`src/rtl/pc_pkg.sv`:
```
// Shared types and constants for the fetch-PC generator.
// Optional trap redirect is enabled by defining PC_TRAP_EN.
package pc_pkg;

    typedef enum logic [1:0] {
        BOOT = 2'd0,
        RUN  = 2'd1,
        HALT = 2'd2,
        ERR  = 2'd3
    } pc_state_e;

    typedef enum logic [2:0] {
        SEL_HOLD = 3'd0,
        SEL_SEQ  = 3'd1,
        SEL_BR   = 3'd2,
        SEL_JALR = 3'd3,
        SEL_TRAP = 3'd4
    } pc_sel_e;

    localparam int PC_INC = 4;

endpackage

```
`src/rtl/pc_redirect_mux.sv`:
```
// Combinational next-pc priority encoder: trap > jalr > branch > stall > fire > hold.
// Flags a misaligned branch/JALR target; the trap vector is trusted to be aligned.
module pc_redirect_mux
    import pc_pkg::*;
#(
    parameter int          WIDTH       = 32,
    parameter logic [WIDTH-1:0] TRAP_VECTOR = 'h100
) (
    input  logic [WIDTH-1:0] pc,
    input  logic [WIDTH-1:0] pc_plus4,
    input  logic             trap_req,
    input  logic             jalr_en,
    input  logic [WIDTH-1:0] jalr_base,
    input  logic [WIDTH-1:0] jalr_imm,
    input  logic             branch_taken,
    input  logic [WIDTH-1:0] branch_imm,
    input  logic             stall,
    input  logic             fire,
    output pc_sel_e          sel,
    output logic [WIDTH-1:0] next_pc,
    output logic             misalign
);

    logic [WIDTH-1:0] jalr_target;
    logic [WIDTH-1:0] br_target;

    always_comb begin
        jalr_target = (jalr_base + jalr_imm) & ~WIDTH'(1);
        br_target   = pc + branch_imm;
        sel         = SEL_HOLD;
        next_pc     = pc;
        misalign    = 1'b0;
        if (trap_req) begin
            sel     = SEL_TRAP;
            next_pc = TRAP_VECTOR;
        end else if (jalr_en) begin
            sel      = SEL_JALR;
            next_pc  = jalr_target;
            misalign = |jalr_target[1:0];
        end else if (branch_taken) begin
            sel      = SEL_BR;
            next_pc  = br_target;
            misalign = |br_target[1:0];
        end else if (stall) begin
            sel     = SEL_HOLD;
            next_pc = pc;
        end else if (fire) begin
            sel     = SEL_SEQ;
            next_pc = pc_plus4;
        end
    end

endmodule

```
`src/rtl/pc_gen.sv`:
```
// Fetch-PC generator: BOOT/RUN/HALT/ERR FSM, pc register and misalign pulse.
// Define PC_TRAP_EN to add trap_req/epc and redirect faults to TRAP_VECTOR.
module pc_gen
    import pc_pkg::*;
#(
    parameter int               WIDTH        = 32,
    parameter logic [WIDTH-1:0] RESET_VECTOR = 'h0,
    parameter logic [WIDTH-1:0] TRAP_VECTOR  = 'h100
) (
    input  logic             clk,
    input  logic             rst_n,
    input  logic             branch_taken,
    input  logic [WIDTH-1:0] branch_imm,
    input  logic             jalr_en,
    input  logic [WIDTH-1:0] jalr_base,
    input  logic [WIDTH-1:0] jalr_imm,
    input  logic             stall,
    input  logic             halt,
    input  logic             fetch_ready,
    output logic             fetch_valid,
    output logic [WIDTH-1:0] pc,
    output logic [WIDTH-1:0] pc_plus4,
    output logic             misalign,
`ifdef PC_TRAP_EN
    input  logic             trap_req,
    output logic [WIDTH-1:0] epc,
`endif
    output pc_state_e        state
);

    // Handshake: a fetch of pc completes on an edge where fetch_valid && fetch_ready;
    // fetch_valid is high only in RUN and pc stays stable until the fetch completes or a redirect wins.

    pc_state_e        state_next;
    pc_sel_e          sel;
    logic [WIDTH-1:0] next_pc;
    logic             mis_cand;
    logic             fire;
    logic             trap_in;

`ifdef PC_TRAP_EN
    assign trap_in = trap_req;
`else
    assign trap_in = 1'b0;
`endif

    assign fetch_valid = (state == RUN);
    assign fire        = fetch_valid & fetch_ready;
    assign pc_plus4    = pc + WIDTH'(PC_INC);

    pc_redirect_mux #(
        .WIDTH       (WIDTH),
        .TRAP_VECTOR (TRAP_VECTOR)
    ) u_mux (
        .pc           (pc),
        .pc_plus4     (pc_plus4),
        .trap_req     (trap_in),
        .jalr_en      (jalr_en),
        .jalr_base    (jalr_base),
        .jalr_imm     (jalr_imm),
        .branch_taken (branch_taken),
        .branch_imm   (branch_imm),
        .stall        (stall),
        .fire         (fire),
        .sel          (sel),
        .next_pc      (next_pc),
        .misalign     (mis_cand)
    );

    always_ff @(posedge clk or negedge rst_n) begin
        if (!rst_n) begin
            state <= BOOT;
        end else begin
            state <= state_next;
        end
    end

    always_comb begin
        state_next = state;
        case (state)
            BOOT: state_next = RUN;
            RUN: begin
`ifdef PC_TRAP_EN
                if (halt) state_next = HALT;
`else
                if (mis_cand)  state_next = ERR;
                else if (halt) state_next = HALT;
`endif
            end
            HALT: if (!halt) state_next = RUN;
            ERR:  state_next = ERR;
            default: state_next = BOOT;
        endcase
    end

    // pc only moves in RUN; a misaligned target is never loaded into pc.
    always_ff @(posedge clk or negedge rst_n) begin
        if (!rst_n) begin
            pc       <= RESET_VECTOR;
            misalign <= 1'b0;
        end else if (state == RUN) begin
            misalign <= mis_cand;
            if (mis_cand) begin
`ifdef PC_TRAP_EN
                pc <= TRAP_VECTOR;
`endif
            end else if (sel != SEL_HOLD) begin
                pc <= next_pc;
            end
        end else begin
            misalign <= 1'b0;
        end
    end

`ifdef PC_TRAP_EN
    always_ff @(posedge clk or negedge rst_n) begin
        if (!rst_n) begin
            epc <= '0;
        end else if (state == RUN && (mis_cand || sel == SEL_TRAP)) begin
            epc <= pc;
        end
    end
`endif

endmodule

```
`config.mk`:
```
export PLATFORM = asap7
export DESIGN_NAME = pc_gen
export DESIGN_NICKNAME = d
export VERILOG_FILES = /design/src/rtl/pc_pkg.sv /design/src/rtl/pc_redirect_mux.sv /design/src/rtl/pc_gen.sv
export SDC_FILE = /design/constraint.sdc
export NUM_CORES = 1
export LEC_CHECK = 0
export BUFFER_PORTS_ARGS = -buffer_cell BUFx2_ASAP7_75t_R
export CORE_MARGIN = 1.5
export CORE_UTILIZATION = 55
export CORNER = TC
export CTS_BUF_LIST = BUFx4_ASAP7_75t_R BUFx8_ASAP7_75t_R
export DETAILED_ROUTE_END_ITERATION = 10
export PLACE_DENSITY = 0.88
export SLEW_MARGIN = 10
export SYNTH_ARGS = -nofsm -noshare
export SYNTH_HDL_FRONTEND = slang
export SYNTH_SLANG_ARGS = --single-unit
```
`constraint.sdc`:
```
# times in ps, capacitances in fF
create_clock -name clk -period 720 [get_ports clk]
set_clock_uncertainty 20 [all_clocks]
set_input_delay 144 -clock clk [delete_from_list [all_inputs] [get_ports clk]]
set_output_delay 144 -clock clk [all_outputs]
set_load 1 [all_outputs]
```
==> implementation parameters <==
Parameter                              Value

Drt
  DR vias    8653
  Iteration-0 DRC Markers    172
  Number of remaining DRC errors    0
  DR vias/cell    7.79
  Remaining antenna violation count    0
  1st-pass router iterations    4
  Drt total wl    2.52 mm
  Routed length per placed instance    2.27 um

Worst setup path
  Worst EP arrival    519 ps
  Category of cells accounting for the largest share of critical-path delay    simple AND/OR/NAND/NOR gates
  Critical-path cell with the highest stage delay    DFFASRHQNx1_ASAP7_75t_R
  Classification of the worst setup path    reg2out
  Required time worst endpoint    556 ps
  Kind of capture point of the worst setup path    output pin
  Cell-by-cell trace of the critical path    OR4x2 -> OR3x2 -> OR3x1 -> OR3x2 -> OR4x2 -> OR3x1 -> OR2x2 -> XNOR2x1 -> BUFx2
  Biggest fanout along the worst timing path    7
  Startpoint of the worst register-to-register path    pc[2]$_DFFE_PN0P_
  Crit start category    flop
  Critical path buffer and inverter count    1
  Critical Path Max Stage Delay    85 ps
  Worst setup path start    pc[2]$_DFFE_PN0P_

Floorplan
  Floorplan die height    16.5 um
  I/O pin total    171
  Number of core rows    49
  Die boundary width    16.5 um
  Full die area    273 um2
  Initial cell density of the core    56.3%
  Area of the core    179 um2

CTS
  Clock insertion delay at the later pin of the skew report    56 ps
  Root Driver    BUFx4_ASAP7_75t_R
  TritonCTS clock tree    built
  CTS sink count    35
  # Post-CTS Setup Buffers    0
  CTS clk-pin slew, worst paths    22 ps
  Total of hold buffers inserted after clock tree synthesis    0
  Number of gates resized after cts    0
  H-tree levels    2
  Number of buffers inserted during clock tree synthesis    5
  Buffer levels on the longest clock path    2

Placement
  Last weighted congestion value of the routability-driven placer    0.643
  Placed wire-length estimate after detailed placement    2.13 mm
  Area post-placement    116 um2
  DP Cell Count    1103
  Count of buffers inserted at the top-level ports    170

Final layout
  Multi-input combinational cell area    82.9 um2
  Area of all placed cells without fillers    116 um2
  FILL cells    1022
  Diode count    0
  Share of final-layout standard cells stronger than drive strength 1    61.5%
  Final cell count without fillers    1111
  Net count, final    1117
  Utilization after layout    65.2%
  Area growth, synth to finish    15.9%
  Seq. cell area    13.3 um2

Synthesis
  Cell count after synthesis    822
  Number of library cell types mapped by synthesis    43
  Synth Area per Inst    0.122 um2
  Warning count from the yosys run    1
  Count leader, synth    AND2x2_ASAP7_75t_R
  Most frequent cells after synthesis    AND2x2_ASAP7_75t_R (126), AO21x1_ASAP7_75t_R (91), XNOR2x2_ASAP7_75t_R (72), XOR2x2_ASAP7_75t_R (66), INVx1_ASAP7_75t_R (54)
  Synth area leaders    DFFASRHQNx1_ASAP7_75t_R (13%), XNOR2x2_ASAP7_75t_R (11%), AND2x2_ASAP7_75t_R (11%), XOR2x2_ASAP7_75t_R (11%), AO21x1_ASAP7_75t_R (7.9%)
  Yosys top cell area share    13.2%
  Post-synthesis async set-or-reset flop share    100%
  Synthesized flop and latch total    35
  Main synth FF type    DFFASRHQNx1_ASAP7_75t_R
  Part of the Yosys area used for sequential elements    13.2%
  Largest area contributor in the synthesized netlist    DFFASRHQNx1_ASAP7_75t_R
  Post-synthesis instance area    100 um2

Run status
  Run status    complete, no violations

Global routing
  Global-route wire length before repair    3.87 mm
  Overall routing resource usage    10.9%
  Grt ovf    0
  Maximum number of pins on one net before global-route repair    36
  Vias in the first global route    7917

Timing
  Setup-failing EPs final    0
  Minimum clock period after layout    683 ps
  Accumulated negative setup slack    0 ps
  Setup repair after global routing missed its margin    false
  Max-slew violation count    0
  Worst slew slack as a fraction of its limit    40.3%
  Measured slew at the worst slew-check pin    191 ps
  Number of endpoints with negative hold slack in the final report    0
  Max Freq    1.46 GHz
  Final worst-path cycle share    94.9%

Power
  Power per cell area    6660 nW/um2
  LEAKAGE    89.4 nW
  Max IR drop VDD    0.00169 V

Min path
  Worst min path class    reg2reg
  Launch instance of the worst min-delay path    pc[1]$_DFFE_PN0P_

Run
  Count of max-cap constraint violations    0
## area by class of cell
| class | count | share of cell area [%] |
|---|---|---|
| Inverter | 55 | 2.08 |
| Multi-Input combinational cell | 707 | 71.2 |
| Tap cell | 98 | 2.45 |
| Tie cell | 35 | 1.31 |
| Sequential cell | 35 | 11.4 |
| Clock buffer | 7 | 0.613 |
| Clock inverter | 1 | 0.0501 |
| Timing Repair Buffer | 173 | 10.9 |
## per-stage QoR
step / power (mW) / worst slack, ps / hold slack (ps)
3_5_place_dp: 0.735 / 103 / 38.1
3_3_place_gp: 0.731 / 109 / 37.0
4_1_cts: 0.774 / 39.6 / 37.7
2_1_floorplan: 0.610 / 148 / 33.6
5_1_grt: 0.804 / 24.8 / 39.0
6_report: 0.776 / 36.8 / 38.5
## kinds of logic (layout without fill, tap and decap cells)
group / after synthesis / after routing / synth area share (%)
compound gates: 260 / 260 / 30.6
buf+inv: 79 / 236 / 4.22
other cells: 1 / 35 / 0.0435
simple gates: 259 / 259 / 23.2
flops: 35 / 35 / 13.2
xor+xnor: 139 / 139 / 22.2
fa+ha+maj: 49 / 49 / 6.54
## worst paths after layout
| kind | slack (ps) | cells after the start | end |
|---|---|---|---|
| min in group asynchronous | 89 | 1 | pc[30]$_DFFE_PN0P_ |
| min | 38 | 1 | pc[1]$_DFFE_PN0P_ |
| max | 37 | 9 | pc_plus4[31] |
| min reg2reg | 38 | 1 | pc[1]$_DFFE_PN0P_ |
| max in group asynchronous | 551 | 1 | pc[18]$_DFFE_PN0P_ |
| max reg2reg | 196 | 10 | pc[31]$_DFFE_PN0P_ |
## where the power goes
group | switching [mW] | total (mW) | internal [mW]
clock | 0.0207 | 0.0385 | 0.0178
sequential | 0.0365 | 0.127 | 0.0901
combinational | 0.265 | 0.611 | 0.346
## registers in the layout, indices dropped and copies added, names as in the netlist
signal	cells
pc	32
state	2
misalign	1
## cell usage in the layout, fill, tap and decap left out, types with 6 or more instances in the layout
master,synthesis,routed
AND2x2_ASAP7_75t_R,126,126
AND3x1_ASAP7_75t_R,27,27
AND4x1_ASAP7_75t_R,6,6
AO21x1_ASAP7_75t_R,91,91
AO221x1_ASAP7_75t_R,19,19
AO222x2_ASAP7_75t_R,7,7
AO22x1_ASAP7_75t_R,15,15
AO32x1_ASAP7_75t_R,14,14
AOI211x1_ASAP7_75t_R,6,6
AOI21x1_ASAP7_75t_R,15,15
BUFx2_ASAP7_75t_R,23,170
BUFx4_ASAP7_75t_R,0,7
DFFASRHQNx1_ASAP7_75t_R,35,35
INVx1_ASAP7_75t_R,54,54
MAJx2_ASAP7_75t_R,47,47
NAND2x1_ASAP7_75t_R,20,20
NOR2x1_ASAP7_75t_R,6,6
OA211x2_ASAP7_75t_R,19,19
OA21x2_ASAP7_75t_R,37,37
OA22x2_ASAP7_75t_R,7,7
OA31x2_ASAP7_75t_R,8,8
OAI21x1_ASAP7_75t_R,11,11
OR2x2_ASAP7_75t_R,39,39
OR3x1_ASAP7_75t_R,19,19
TIEHIx1_ASAP7_75t_R,1,35
XNOR2x2_ASAP7_75t_R,72,72
XOR2x2_ASAP7_75t_R,66,66
## routing by layer
layer	up-vias	track usage [%]	wire [um]
M1	3270	-	-
M6	0	0	0
M5	0	3.23	137
M3	683	22.3	1200
M7	-	0	0
M2	4577	23.9	850
M4	123	3.23	338
Note: power is estimated with default switching activity, not from simulation.
